==> src/rtl/load_progress_if.sv <==
// Handshake between the loader/ioctl logic and the progress-bar overlay.
// The loader side drives the strobes and the progress source returns the overlay inputs.
interface load_progress_if;
  logic        start;
  logic [24:0] size;
  logic        data_wr;
  logic        abort;
  logic [24:0] current;
  logic [24:0] max;
  logic        enable;
  logic        busy;
  logic        done;
  logic        timeout;

  modport master (
    output start, size, data_wr, abort,
    input  current, max, enable, busy, done, timeout
  );

  modport slave (
    input  start, size, data_wr, abort,
    output current, max, enable, busy, done, timeout
  );
endinterface

==> src/rtl/load_progress.sv <==
// Loading-bar progress source: counts unit writes of a bounded transfer and keeps
// the overlay visible for HOLD_CYCLES clocks after completion.
module load_progress #(
  parameter int unsigned HOLD_CYCLES    = 12_000_000,
  parameter int unsigned TIMEOUT_CYCLES = 0
) (
  input  logic           clk,
  input  logic           reset,
  load_progress_if.slave bus
);

  localparam int unsigned HOLD_W = (HOLD_CYCLES > 1) ? $clog2(HOLD_CYCLES) : 1;
  localparam int unsigned IDLE_W = (TIMEOUT_CYCLES > 1) ? $clog2(TIMEOUT_CYCLES) : 1;
  localparam logic [HOLD_W-1:0] HOLD_LAST = HOLD_W'(HOLD_CYCLES - 1);
  localparam logic [IDLE_W-1:0] IDLE_LAST =
    IDLE_W'((TIMEOUT_CYCLES > 0) ? (TIMEOUT_CYCLES - 1) : 0);

  typedef enum logic [1:0] {S_IDLE, S_RUN, S_HOLD} state_e;

  state_e              state_q, state_d;
  logic [24:0]         current_q, current_d;
  logic [24:0]         max_q, max_d;
  logic [HOLD_W-1:0]   hold_cnt_q, hold_cnt_d;
  logic [IDLE_W-1:0]   idle_cnt_q, idle_cnt_d;
  logic                done_q, done_d;
  logic                timeout_q, timeout_d;
  logic                start_ok;

  // A zero-size start never opens a transfer; in RUN it cancels like abort.
  assign start_ok = bus.start && (bus.size != '0);

  always_comb begin
    // NOTE: every always_comb output gets a default first so no path can infer a latch.
    state_d    = state_q;
    current_d  = current_q;
    max_d      = max_q;
    hold_cnt_d = hold_cnt_q;
    idle_cnt_d = idle_cnt_q;
    done_d     = 1'b0;
    timeout_d  = 1'b0;

    unique case (state_q)
      S_IDLE: begin
        if (start_ok) begin
          state_d    = S_RUN;
          current_d  = '0;
          max_d      = bus.size;
          idle_cnt_d = '0;
        end
      end

      S_RUN: begin
        if (start_ok) begin
          current_d  = '0;
          max_d      = bus.size;
          idle_cnt_d = '0;
        end else if (bus.start || bus.abort) begin
          state_d   = S_IDLE;
          current_d = '0;
        end else if (bus.data_wr) begin
          current_d  = current_q + 25'd1;
          idle_cnt_d = '0;
          if (current_q + 25'd1 == max_q) begin
            state_d    = S_HOLD;
            hold_cnt_d = '0;
            done_d     = 1'b1;
          end
        end else if (TIMEOUT_CYCLES > 0) begin
          if (idle_cnt_q == IDLE_LAST) begin
            state_d   = S_IDLE;
            current_d = '0;
            timeout_d = 1'b1;
          end else begin
            idle_cnt_d = idle_cnt_q + 1'b1;
          end
        end
      end

      S_HOLD: begin
        if (start_ok) begin
          state_d    = S_RUN;
          current_d  = '0;
          max_d      = bus.size;
          idle_cnt_d = '0;
        end else if (hold_cnt_q == HOLD_LAST) begin
          state_d   = S_IDLE;
          current_d = '0;
        end else begin
          hold_cnt_d = hold_cnt_q + 1'b1;
        end
      end

      default: state_d = S_IDLE;
    endcase
  end

  // NOTE: state registers use non-blocking assignments so every flop samples pre-edge values.
  always_ff @(posedge clk or posedge reset) begin
    if (reset) begin
      state_q    <= S_IDLE;
      current_q  <= '0;
      max_q      <= '0;
      hold_cnt_q <= '0;
      idle_cnt_q <= '0;
      done_q     <= 1'b0;
      timeout_q  <= 1'b0;
    end else begin
      state_q    <= state_d;
      current_q  <= current_d;
      max_q      <= max_d;
      hold_cnt_q <= hold_cnt_d;
      idle_cnt_q <= idle_cnt_d;
      done_q     <= done_d;
      timeout_q  <= timeout_d;
    end
  end

  assign bus.current = current_q;
  assign bus.max     = max_q;
  assign bus.enable  = (state_q != S_IDLE);
  assign bus.busy    = (state_q == S_RUN);
  assign bus.done    = done_q;
  assign bus.timeout = timeout_q;

endmodule

==> src/flat_wrapper.sv <==
// flat-port wrapper written by rule: the top's interface ports become plain ports
module load_progress_flat 
#(
  parameter int unsigned HOLD_CYCLES    = 12_000_000,
  parameter int unsigned TIMEOUT_CYCLES = 0
)
  (clk, reset, bus_start, bus_size, bus_data_wr, bus_abort, bus_current, bus_max, bus_enable, bus_busy, bus_done, bus_timeout);
  load_progress_if bus_i ();
  input  logic clk;
  input  logic reset;
  input wire logic [$bits(bus_i.start)-1:0] bus_start;
  input wire logic [$bits(bus_i.size)-1:0] bus_size;
  input wire logic [$bits(bus_i.data_wr)-1:0] bus_data_wr;
  input wire logic [$bits(bus_i.abort)-1:0] bus_abort;
  output wire logic [$bits(bus_i.current)-1:0] bus_current;
  output wire logic [$bits(bus_i.max)-1:0] bus_max;
  output wire logic [$bits(bus_i.enable)-1:0] bus_enable;
  output wire logic [$bits(bus_i.busy)-1:0] bus_busy;
  output wire logic [$bits(bus_i.done)-1:0] bus_done;
  output wire logic [$bits(bus_i.timeout)-1:0] bus_timeout;
  assign bus_i.start = bus_start;
  assign bus_i.size = bus_size;
  assign bus_i.data_wr = bus_data_wr;
  assign bus_i.abort = bus_abort;
  assign bus_current = bus_i.current;
  assign bus_max = bus_i.max;
  assign bus_enable = bus_i.enable;
  assign bus_busy = bus_i.busy;
  assign bus_done = bus_i.done;
  assign bus_timeout = bus_i.timeout;
  load_progress #(.HOLD_CYCLES(HOLD_CYCLES), .TIMEOUT_CYCLES(TIMEOUT_CYCLES)) u_core (.clk(clk), .reset(reset), .bus(bus_i));
endmodule
==> config.mk <==
export PLATFORM = ihp-sg13g2
export DESIGN_NAME = load_progress_flat
export DESIGN_NICKNAME = d
export VERILOG_FILES = /design/src/rtl/load_progress_if.sv /design/src/rtl/load_progress.sv /design/src/flat_wrapper.sv
export SDC_FILE = /design/constraint.sdc
export NUM_CORES = 1
export LEC_CHECK = 0
export BUFFER_PORTS_ARGS = -buffer_cell sg13g2_buf_2
export CAP_MARGIN = 15
export CORE_UTILIZATION = 30
export CTS_CLUSTER_DIAMETER = 40
export DETAILED_ROUTE_END_ITERATION = 6
export PLACE_DENSITY_LB_ADDON = 0.08
export SLEW_MARGIN = 20
export SYNTH_ARGS = -nofsm -noshare
export SYNTH_HDL_FRONTEND = slang
export SYNTH_SLANG_ARGS = --single-unit
==> constraint.sdc <==
create_clock -name clk -period 5.3 [get_ports clk]
set_clock_uncertainty 0.05 [all_clocks]
set_input_delay 1.59 -clock clk [delete_from_list [all_inputs] [get_ports clk]]
set_output_delay 1.59 -clock clk [all_outputs]
set_load 0.02 [all_outputs]
Word-level counts from Yosys, hierarchy flattened
Index checks and enable logic that the tools add are counted.
{ "word_totals": {"register_bits": 77, "inputBits": 30, "output_inout_bits": 54} }
{ "op_classes": {"addsub": 2, "eq_ne": 15, "muxes": 27, "n_reduce_logical": 12} }
{ "op_table": {"columns": ["operator", "count"], "rows": [
  ["25-bit two-way mux", 6],
  ["24-bit two-way mux", 6],
  ["25-bit one-hot mux with 3 select lines", 1],
  ["24-bit one-hot mux with 2 select lines", 1],
  ["25-bit by 1-bit adder with 25-bit output, second input constant", 1],
  ["25-bit equality test", 1],
  ["25-bit nonzero test", 1],
  ["24-bit by 1-bit adder with 24-bit output, second input constant", 1],
  ["24-bit equality test, second input constant", 1],
  ["2-bit two-way mux", 7],
  ["2-bit != test, second input constant", 5],
  ["7-bit AND reduction", 1],
  ["3-bit by 1-bit != test with 1-bit output, second input constant", 2],
  ["2-bit one-hot mux with 3 select lines", 1],
  ["1-bit two-way mux", 5],
  ["5-bit AND reduction", 1],
  ["2-bit by 1-bit != test with 1-bit output, second input constant", 2],
  ["4-bit by 2-bit != test with 1-bit output, second input constant", 1],
  ["4-bit AND reduction", 1],
  ["2-bit nonzero test", 2],
  ["3-bit by 2-bit != test with 1-bit output, second input constant", 1],
  ["3-bit nonzero test", 1],
  ["3-bit OR reduction", 1],
  ["2-bit by 1-bit equality test with 1-bit output, second input constant", 1],
  ["other kinds (5)", 5]
]} }

Depth between registers and ports, before layout
Gate-level depths: netlist (run 1).
{ "depth": {"ltp_word": 7, "depth_mapped": 11, "mapped_depth_nobuf": 7} }

Worst setup path after synthesis (run 1)
Ideal clock, no wire load.
{ "synth_timing": {"kind": "input -> register", "start": "input bus_size[0]", "end": "register u_core.hold_cnt_q[15]", "t_arrival_ps": 2764, "setup_slack_ps": 2347, "stages": 7, "n_path_buf": 1, "cell_sequence": "nor4_1 -> and4_1 -> a21oi_1 -> nor3_1 -> buf_1 -> nand2_1 -> a221oi_1"} }
{ "synth_between": {"elab_chain_cells": 4, "word_cells_on_any_way": 5, "cone_classes": "eq/ne: 2; reduce/logical: 3"} }
{ "synth_lines": {"columns": ["element", "line", "rtl"], "rows": [
  ["start, declared", "flat_wrapper.sv:12", "input wire logic [$bits(bus_i.size)-1:0] bus_size;"],
  ["25-bit nonzero test *", "load_progress.sv:30", "assign start_ok = bus.start && (bus.size != '0);"],
  ["1-bit logical AND *", "load_progress.sv:30", null],
  ["2-bit != test (no source line)", null, null],
  ["7-bit AND reduction (no source line) *", null, null],
  ["end signal, assigned", "load_progress.sv:111", "hold_cnt_q <= hold_cnt_d;"],
  ["end, declared", "load_progress.sv:23", "logic [HOLD_W-1:0] hold_cnt_q, hold_cnt_d;"]
]} }
Mark *: on every way between the ends. The rest lies on a longest branch, timed or not.
A chain may end at the register's enable or synchronous reset.

Final worst setup path (run 1)
{ "layout_timing": {"start": "input bus_size[5]", "end": "register u_core.hold_cnt_q[1]"} }
Same word-level chain as after synthesis.

==> results.toml, run 1 <==
[drt]
drc = 0
dr_total_vias = 5090
wl_mm = 24.15
drtIter0Drc = 285
wl_per_cell_microns = 32.24
vias_per_cell = 6.796
first_pass_iters = 4
ant_nets = 0

[yosys]
synth_comb_area_leader = "simple AND/OR/NAND/NOR gates"
synthesis.area_sq_um = 9859
yosys_warnings = 1
synth_cells = 658
synth_top_cell_area_share_pct = 38.26
synth.area.mux_share_pct = 5.337
synth_compound_area_share_pct = 14.61
yosys.cell_types.count = 35
synth.avg_cell_area_sq_um = 14.98
syn_nets = 688
synth_area_leaders = "dfrbpq_1 (38%), o21ai_1 (5.9%), mux2_1 (5.3%)"
yosysSeqAreaShare_pct = 38.26
synth_top_area_cell = "dfrbpq_1"
ys_ff_latch = 77
synthSimpleGateAreaFrac_pct = 29.22
synthXorXnorAreaFrac_pct = 3.975

[clocking]
cts_sinks = 77
cts_tree = "built"
post-cts-setup-buffers = 0
cts_buffers = 17
clk_latency_ps = 300
htree_levels = 4
ctsHoldBuffers = 0
cts_buffer_depth = 2
cts_root_buf = "buf_8"
clk_pin_slew_ps = 30
cts_resized = 0

[sta]
drv_slew = 0
relSlewSlack_pct = 77.51
fin_ws_ps = 2151
drv_fanout = 1
setup_tns_ps = 0
max_freq_mhz = 317.6
finalCritPeriodShare_pct = 59.41
hold_viol = 0
min_period_ps = 3149
setup_viol = 0
worst_pin_slew_ps = 563.8
rsz0062_at_grt = "no"

[critical_path]
timing.rr.end = "u_core.hold_cnt_q[23]$_DFFE_PP0P_"
rrSetupSlack_ps = 2370
cp_slowest_cell = "or3_1"
arrival_ps = 3280
crit_path_max_incr_delay_ps = 290
crit_buf_inv = 4
cp.required_ps = 5430
path_max_fanout = 8
r2r-start = "u_core.bus.current[2]$_DFFE_PP0P_"
critPathKind = "in -> reg"
crit_family = "simple AND/OR/NAND/NOR gates"
path_common_cell = "buf_1"
setup.worst_path.start_class = "input port"
worstRegToRegCells = 7
cp-end-kind = "register"
path_cells = "buf_2 > nor4_1 > and4_1 > a21oi_1 > buf_1 > or3_1 > buf_1 > buf_1 > nor3_1 > a221oi_1 > a21oi_2"

[power_and_ir_drop]
power_leakage_uw = 1.363
ir_worst_vdd_mv = 1.555
power.density_nw_per_um2 = 151.1

[die]
taps = 0
core_sq_um = 32150
chipWidth_microns = 216.3
dieArea_sq_um = 46780
start_util_pct = 30.67
num_rows = 47
io_pins = 84
die_h_microns = 216.3

[cells_and_area]
diodes = 0
area_growth_pct = 11.89
multi_input_comb_area_sq_um = 5240
layout.nets = 778
ff_latch_area_sq_um = 3772
fill_cells = 2151
layout-drive-gt1-share_pct = 15.22

[hold_path]
whs_path_depth = 2
min_from = "u_core.hold_cnt_q[20]$_DFFE_PP0P_"
hold_end = "u_core.hold_cnt_q[20]$_DFFE_PP0P_"
hold_class = "reg -> reg"

[global_routing]
grt_max_degree = 17
grt_pass1_wl_mm = 36.88
grt_antenna_before_repair = 0
grt_util_all_layers_pct = 6.898
grt.overflow.total = 0
grt_pass1_vias = 5097

[flow_run]
maxCapViolCount = 0

[status]
violations = "max-fanout violations"
status = "finished, violations left"

[placement]
post-place-ws_ps = 1820
dpl.hpwl_mm = 19.05
place_congestion = 0.4720
io_buffers = 82
-- worst reg2reg max path, delay by kind of cell, from the launching register on --
kind	cells	stage delay, ps
flip-flops	1	280
AND/OR/NAND/NOR	3	1300
multiplexers	1	260
AO/OA/AOI/OAI	3	890
-- logic make-up after synthesis --
logic type,after synthesis
buffers and inverters,85
DFF,77
and+or+nand+nor,304
other,1
AOI/OAI and AO/OA,135
muxes,29
xor gates and xnor gates,27
-- registers in the layout (all words and copies together), names as in the netlist --
register / cells
u_core.bus.done: 1
u_core.bus.current: 25
u_core.bus.max: 25
u_core.state_q: 2
u_core.hold_cnt_q: 24
-- layer usage --
layer | share of wire [%] | vias up | global-route usage, % | routed length, microns
Metal1 | - | 2590 | - | -
Metal3 | 42 | 96 | 10.30 | 10030
Metal5 | 0 | - | 0 | 0
Metal2 | 57 | 2404 | 18.15 | 13640
Metal4 | 2.0 | 0 | 0 | 472
-- power by group --
part / switching (uW) / total, uW / internal, uW
Combinational: 85.6 / 153 / 67.0
Sequential: 35.4 / 858 / 823
Clock: 201 / 656 / 453
-- stage by stage --
stage	instance area [sq um]	hold slack (ps)	instances	power, uW	util (%)
floorplan	9859	230.8	658	958.2	-
global placement	10270	253.5	729	1017	31.93
detailed placement	10270	260.5	729	1018	31.93
CTS	11030	268.9	749	1676	34.31
global route	11030	290.9	749	1721	34.31
finish	11030	271.8	749	1667	34.31
-- layout make-up --
cell class                 instances  area share [%]
tie                                1         0.06579
clock buffer                      17           6.793
multi-input combinational        495           47.50
sequential                        77           34.19
timing repair buffer             137           10.36
inverter                          19          0.9375
clock inverter                     3          0.1480
-- layout by cell type, fill, tap and decap left out, types with 14 or more instances in the layout --
cell type  Yosys  routed
xnor2_1       16      16
o21ai_1       64      64
nand4_1       23      23
nor2b_1       14      14
buf_16         1      16
inv_1         19      22
buf_2         16      82
nand2_1       54      54
nor4_1        25      25
buf_1         34      55
nand2b_1      17      17
nor2_1        47      47
a221oi_1      23      23
nand3_1       33      33
nor3_1        21      21
mux2_1        29      29
a21oi_1       25      25
dfrbpq_1      77      77
-- worst max path at each step --
stage,start,end,depth (start not counted)
global route,bus_size[5],u_core.hold_cnt_q[1]$_DFFE_PP0P_,11
CTS,bus_size[5],u_core.hold_cnt_q[1]$_DFFE_PP0P_,11
global placement,bus_size[5],u_core.bus.max[6]$_DFFE_PP0P_,9
finish,bus_size[5],u_core.hold_cnt_q[1]$_DFFE_PP0P_,11
detailed placement,bus_size[5],u_core.bus.max[8]$_DFFE_PP0P_,9
floorplan,reset,u_core.bus.current[0]$_DFFE_PP0P_,1
-- cell usage after synthesis --
cell and n:
xor2_1 11, nand2b_1 17, nor4_2 2, buf_16 1
nor2_1 47, nor3_1 21, nor4_1 25, or3_1 4
inv_1 19, nand4_1 23, or2_1 13, a221oi_1 23
tielo 1, buf_8 9, a21oi_1 25, nand3b_1 5
dfrbpq_1 77, nor2_2 1, nor3_2 2, nor2b_1 14
nand2_1 54, buf_1 34, mux2_1 29, nand3_1 33
a21o_1 7, and4_1 13, or4_1 5, o21ai_1 64
and2_1 12, a22oi_1 6, buf_2 16, a21oi_2 10
xnor2_1 16, buf_4 6, and3_1 13
Note: power is estimated with default switching activity, not from simulation.
==> run 2, diff against run 1 <==
--- a/config.mk
+++ b/config.mk
@@ -5,6 +5,7 @@
 export SDC_FILE = /design/constraint.sdc
 export NUM_CORES = 1
 export LEC_CHECK = 0
+export ABC_AREA = 1
 export BUFFER_PORTS_ARGS = -buffer_cell sg13g2_buf_2
 export CAP_MARGIN = 15
 export CORE_UTILIZATION = 30
==> constraint.sdc (replaced) <==
create_clock -name clk -period 3.3 [get_ports clk]
set_clock_uncertainty 0.05 [all_clocks]
set_input_delay 0.99 -clock clk [delete_from_list [all_inputs] [get_ports clk]]
set_output_delay 0.99 -clock clk [all_outputs]
set_load 0.02 [all_outputs]
==> run 2 against run 1 <==
Critical path depth increased by 7. Total power increased by 58%. Global-route usage decreased by 0.57 points. The run still ends with max-fanout violations unresolved. Largest power group unchanged. Utilization increased by 1.6 points. Critical path type is now reg -> reg. Sequential share of layout area increased by 3.2 points. Register-to-register slack got worse by 2100 ps. First-iteration DRC count decreased by 0.70%. Worst setup slack got worse by 1800 ps. Non-clock buffer count decreased by 6. Via count decreased by 15%. Sequential cell count unchanged.
==> results.toml, run 2 <==
[status]
status = "finished, violations left"
violations = "max-fanout violations"

[global_routing]
grt_util_all_layers_pct = 6.328
grt_pass1_wl_mm = 29.93
grt_max_degree = 17
grt.overflow.total = 0
grt_pass1_vias = 4472
grt_antenna_before_repair = 0

[sta]
drv_slew = 0
max_freq_mhz = 333.7
hold_viol = 0
hold_ws_ps = 253.3
fin_ws_ps = 303.7
worst_pin_slew_ps = 320.4
setup_viol = 0
relSlewSlack_pct = 87.22
drv_fanout = 1
finalCritPeriodShare_pct = 90.80
min_period_ps = 2996

[power_and_ir_drop]
power.density_nw_per_um2 = 260.6
ir_worst_vdd_mv = 2.561
seq_power_share_pct = 50.7
power_leakage_uw = 1.167
sw_frac_of_total_pct = 19.55
power.internal_uw = 2117
comb_power_share_pct = 9.9
p_clk_share_pct = 39.4
switching_power_uw = 514.5
power_uw = 2633

[die]
core_sq_um = 28100
die_h_microns = 204.6
io_pins = 84
taps = 0
num_rows = 44
start_util_pct = 30.70
chipWidth_microns = 204.6
dieArea_sq_um = 41850

[drt]
wl_per_cell_microns = 25.16
first_pass_iters = 4
wl_mm = 19.14
drtIter0Drc = 283
metal3WireLength_mm = 8.623
vias_per_cell = 5.693
dr_total_vias = 4332
wl_metal4_microns = 63
drc = 0
metal2Wirelength_mm = 10.46
ant_nets = 0

[yosys]
yosysMostFrequentCell = "nand2_1"
synth_area_leaders = "dfrbpq_1 (44%), nand2_1 (13%), nand3_1 (8.9%)"
synth_top_area_cell = "dfrbpq_1"
synthesis.area_sq_um = 8627
syn_nets = 665
yosysSeqAreaShare_pct = 43.72
yosys_warnings = 1
synth_top_cell_area_share_pct = 43.72
synth_commonest_cells = "nand2_1 (153), nand3_1 (85), dfrbpq_1 (77)"
synth.avg_cell_area_sq_um = 13.59
ys_ff_latch = 77
yosys.cell_types.count = 27
synthFlopType = "dfrbpq_1"
synth_cells = 635

[cells_and_area]
diodes = 0
layout.nets = 790
final_cell_mix = "nand2_1 (153), nand3_1 (85), buf_2 (85), inv_1 (79), dfrbpq_1 (77)"
layout_commonest_cell = "nand2_1"
layout-drive-gt1-share_pct = 16.29
area_growth_pct = 17.08

[critical_path]
cp.required_ps = 3430
timing.rr.end = "u_core.hold_cnt_q[0]$_DFFE_PP0P_"
rrSetupSlack_ps = 300
setup.worst_path.start_class = "register"
worstRegToRegCells = 18
critPathKind = "reg -> reg"
arrival_ps = 3120
path_max_fanout = 8
cp-end-kind = "register"
critPathLaunch = "u_core.bus.current[0]$_DFFE_PP0P_"
r2r-start = "u_core.bus.current[0]$_DFFE_PP0P_"
endpoint = "u_core.hold_cnt_q[0]$_DFFE_PP0P_"

[clocking]
cts_buffers = 17
clk_latency_ps = 300
cts_sinks = 77
cts_buffer_depth = 2
clk_pin_slew_ps = 30
cts_tree = "built"
ctsHoldBuffers = 0
cts_root_buf = "buf_8"
htree_levels = 4

[placement]
post-place-ws_ps = 101.5
dpl.hpwl_mm = 15.45
io_buffers = 82
place_congestion = 0.4670

[flow_run]
maxCapViolCount = 0

[hold_path]
hold_class = "reg -> reg"
run 2: area by class of cell:
cell class / instances / area [sq um]
fill: 1863 / 18000
tie: 1 / 7.258
clock inverter: 3 / 16.33
inverter: 76 / 413.7
clock buffer: 17 / 749.3
timing repair buffer: 131 / 1119
multi-input combinational: 456 / 4023
sequential: 77 / 3772
run 2: layer usage:
layer	track usage, %	up-vias	part of all wire [%]
Metal1	-	2363	-
Metal2	15.54	1953	55
Metal3	10.30	16	45
Metal4	0	0	0.33
Metal5	0	-	0
run 2: metrics by stage:
step,cell area (sq um),setup TNS (ps),util [%],cells
after floorplan,8627,0,-,635
after global placement,9275,0,33.01,735
after detailed placement,9275,0,33.01,735
after CTS,10040,0,35.73,755
after global routing,10100,-207.7,35.94,761
final,10100,0,35.94,761
run 2: kinds of logic (layout without fill, tap and decap cells):
kind of cell | after synthesis | count (layout) | synth area share [%]
flip-flops | 77 | 77 | 43.72
multiplexers | 2 | 2 | 0.4206
AND/OR/NAND/NOR | 380 | 380 | 37.16
buffers and inverters | 101 | 227 | 9.569
XOR/XNOR | 20 | 20 | 3.365
other | 1 | 1 | 0.08412
AO/OA/AOI/OAI | 54 | 54 | 5.678
run 2: power groups by stage:
stage / combinational [uW] / sequential [uW] / clock (uW)
after global placement: 266 / 1350 / 0
after CTS: 268 / 1340 / 1060
after floorplan: 184 / 1350 / 0
after global routing: 296 / 1340 / 1100
final: 261 / 1340 / 1040
after detailed placement: 267 / 1350 / 0
run 2: worst min path at each step:
stage | end | slack [ps] | from | depth (start not counted)
3_3_place_gp | u_core.hold_cnt_q[5]$_DFFE_PP0P_ | 250 | u_core.hold_cnt_q[5]$_DFFE_PP0P_ | 2
5_1_grt | u_core.hold_cnt_q[6]$_DFFE_PP0P_ | 270 | u_core.hold_cnt_q[6]$_DFFE_PP0P_ | 2
2_1_floorplan | u_core.hold_cnt_q[23]$_DFFE_PP0P_ | 230 | u_core.hold_cnt_q[23]$_DFFE_PP0P_ | 2
4_1_cts | u_core.hold_cnt_q[1]$_DFFE_PP0P_ | 260 | u_core.hold_cnt_q[1]$_DFFE_PP0P_ | 2
6_report | u_core.hold_cnt_q[2]$_DFFE_PP0P_ | 250 | u_core.hold_cnt_q[2]$_DFFE_PP0P_ | 2
3_5_place_dp | u_core.hold_cnt_q[1]$_DFFE_PP0P_ | 250 | u_core.hold_cnt_q[1]$_DFFE_PP0P_ | 2
run 2: critical path, stage by stage (launching register included):
cell and delay (ps):
dfrbpq_1 280, nand2_2 120, nor3_2 140, nand4_1 180, nor3_2 150, nand4_1 160, buf_4 120, nor3_2 200
nand3_1 150, buf_2 120, nor3_2 180, xnor2_1 190, xnor2_1 150, nor2_1 80, nand3_1 130, nand2_2 120
buf_1 190, nand3_1 110, nand2_1 60
run 2: timing repair:
action / 4_1_cts / 5_1_grt
setup endpoints to repair: 0 / 26
gates resized for setup: 0 / 0
hold endpoints to repair: 0 / 0
setup buffers: 0 / 6
==> run 3, diff against run 2 <==
--- a/config.mk
+++ b/config.mk
@@ -8,7 +8,7 @@
 export ABC_AREA = 1
 export BUFFER_PORTS_ARGS = -buffer_cell sg13g2_buf_2
 export CAP_MARGIN = 15
-export CORE_UTILIZATION = 30
+export CORE_UTILIZATION = 58
 export CTS_CLUSTER_DIAMETER = 40
 export DETAILED_ROUTE_END_ITERATION = 6
 export PLACE_DENSITY_LB_ADDON = 0.08
==> run 3 against run 2 <==
The flow still finishes with violations (max-fanout violations). Combinational power is essentially flat. Wire length shrank 9.4%. Register-to-register slack gained 90 ps. Cell area shrank 3.9%. Critical path depth is the same. Worst setup slack gained 86 ps. Die area shrank 41%. Highest routed layer is now Metal5.
==> results.toml, run 3 (synthesis results as in run 2) <==
[placement]
dp_cells = 735
dpl.hpwl_mm = 13.84
place_congestion = 0.4486
io_buffers = 82

[clocking]
cts_root_buf = "buf_4"
cts_tree = "built"
cts_buffer_depth = 2
cts_buffers = 17
clk_latency_ps = 330
post-cts-setup-buffers = 0
cts_sinks = 77
clk_pin_slew_ps = 30
cts_resized = 0
htree_levels = 4
ctsHoldBuffers = 0

[drt]
drtIter0Drc = 301
first_pass_iters = 4
dr_total_vias = 4479
wl_mm = 17.33
wl_per_cell_microns = 22.90
vias_per_cell = 5.917
ant_nets = 0
drc = 0

[sta]
worst_pin_slew_ps = 303.7
setup_viol = 0
drv_slew = 0
hold_viol = 0
setup_tns_ps = 0
min_period_ps = 2910
relSlewSlack_pct = 87.89
drv_fanout = 1
finalCritPeriodShare_pct = 88.18
hold_ws_ps = 258.4
rsz0062_at_grt = "no"
max_freq_mhz = 343.6

[die]
chipWidth_microns = 157.0
start_util_pct = 60.63
taps = 0
dieArea_sq_um = 24640
core_sq_um = 14230
num_rows = 31
die_h_microns = 157.0
io_pins = 84

[global_routing]
grt_max_degree = 17
grt_util_all_layers_pct = 9.718
grt_antenna_before_repair = 0
grt_pass1_vias = 4401
grt.overflow.total = 0
grt_pass1_wl_mm = 27.81

[cells_and_area]
layout.nets = 786
multi_input_comb_area_sq_um = 4023
layout_commonest_cell = "nand2_1"
fill_cells = 753
layout-drive-gt1-share_pct = 16.38
final_cell_mix = "nand2_1 (153), buf_2 (86), nand3_1 (85), inv_1 (79), dfrbpq_1 (77)"
ff_latch_area_sq_um = 3772
fin_cells = 757
diodes = 0
area_growth_pct = 12.53

[critical_path]
cp-end-kind = "register"
arrival_ps = 3070
cp.required_ps = 3460
path_max_fanout = 8
setup.worst_path.start_class = "register"
critPathKind = "reg -> reg"

[power_and_ir_drop]
power.density_nw_per_um2 = 227.0
power_leakage_uw = 0.3233
ir_worst_vdd_mv = 10.57

[flow_run]
maxCapViolCount = 0

[status]
violations = "max-fanout violations"
status = "finished, violations left"

[hold_path]
hold_class = "reg -> reg"
run 3: cell types whose count changed in the layout (fill, tap and decap cells not counted), sizes merged:
cell / before / now
buf: 148 / 144
run 3: area by class of cell:
type                       count  area share (%)
clock inverter                 3          0.1682
tie                            1         0.07475
multi-input combinational    456           41.43
timing repair buffer         127           11.18
sequential                    77           38.85
clock buffer                  17           4.037
inverter                      76           4.261
run 3: worst paths after layout:
check | from | to | slack, ps | depth (start not counted)
max | u_core.bus.current[0]$_DFFE_PP0P_ | u_core.hold_cnt_q[6]$_DFFE_PP0P_ | 390 | 18
min | u_core.hold_cnt_q[21]$_DFFE_PP0P_ | u_core.hold_cnt_q[21]$_DFFE_PP0P_ | 260 | 2
max reg2reg | u_core.bus.current[0]$_DFFE_PP0P_ | u_core.hold_cnt_q[6]$_DFFE_PP0P_ | 390 | 18
min reg2reg | u_core.hold_cnt_q[21]$_DFFE_PP0P_ | u_core.hold_cnt_q[21]$_DFFE_PP0P_ | 260 | 2
max in group asynchronous | reset | u_core.bus.current[15]$_DFFE_PP0P_ | 1560 | 5
min in group asynchronous | reset | u_core.bus.max[0]$_DFFE_PP0P_ | 960 | 2
run 3: report_power, final:
part | switching (uW) | internal (uW) | total (uW)
logic | 176 | 87.4 | 264
clock network | 242 | 367 | 610
registers | 28.9 | 1300 | 1330
run 3: routing by layer:
layer / track usage [%] / wire [microns]
Metal2: 25.59 / 9741
Metal5: 0 / 41
Metal4: 0.5193 / 620
Metal3: 14.10 / 6930
run 3: per-stage QoR:
stage,worst slack (ps),total power [uW],area (sq um),utilization [%]
after CTS,303.6,2216,9687,68.07
after global placement,470.7,1599,9279,65.20
final,390.0,2204,9709,68.23
after detailed placement,312.0,1607,9279,65.20
after global routing,44.70,2286,9709,68.23
after floorplan,714.3,1539,8627,-
run 3: worst max-delay path, cell delays in order (launching register included):
cell and delay (ps):
dfrbpq_1 260, nand2_2 120, nor3_2 120, nand4_1 180, nor3_2 150, nand4_1 250
nor3_2 220, nand3_1 260, nor3_2 230, inv_1 100, nand2_2 60, nand2b_1 60
nand2_1 50, nor2b_2 120, nand3_1 110, nand2_2 110, buf_1 190, nand3_1 110
nand2_1 50
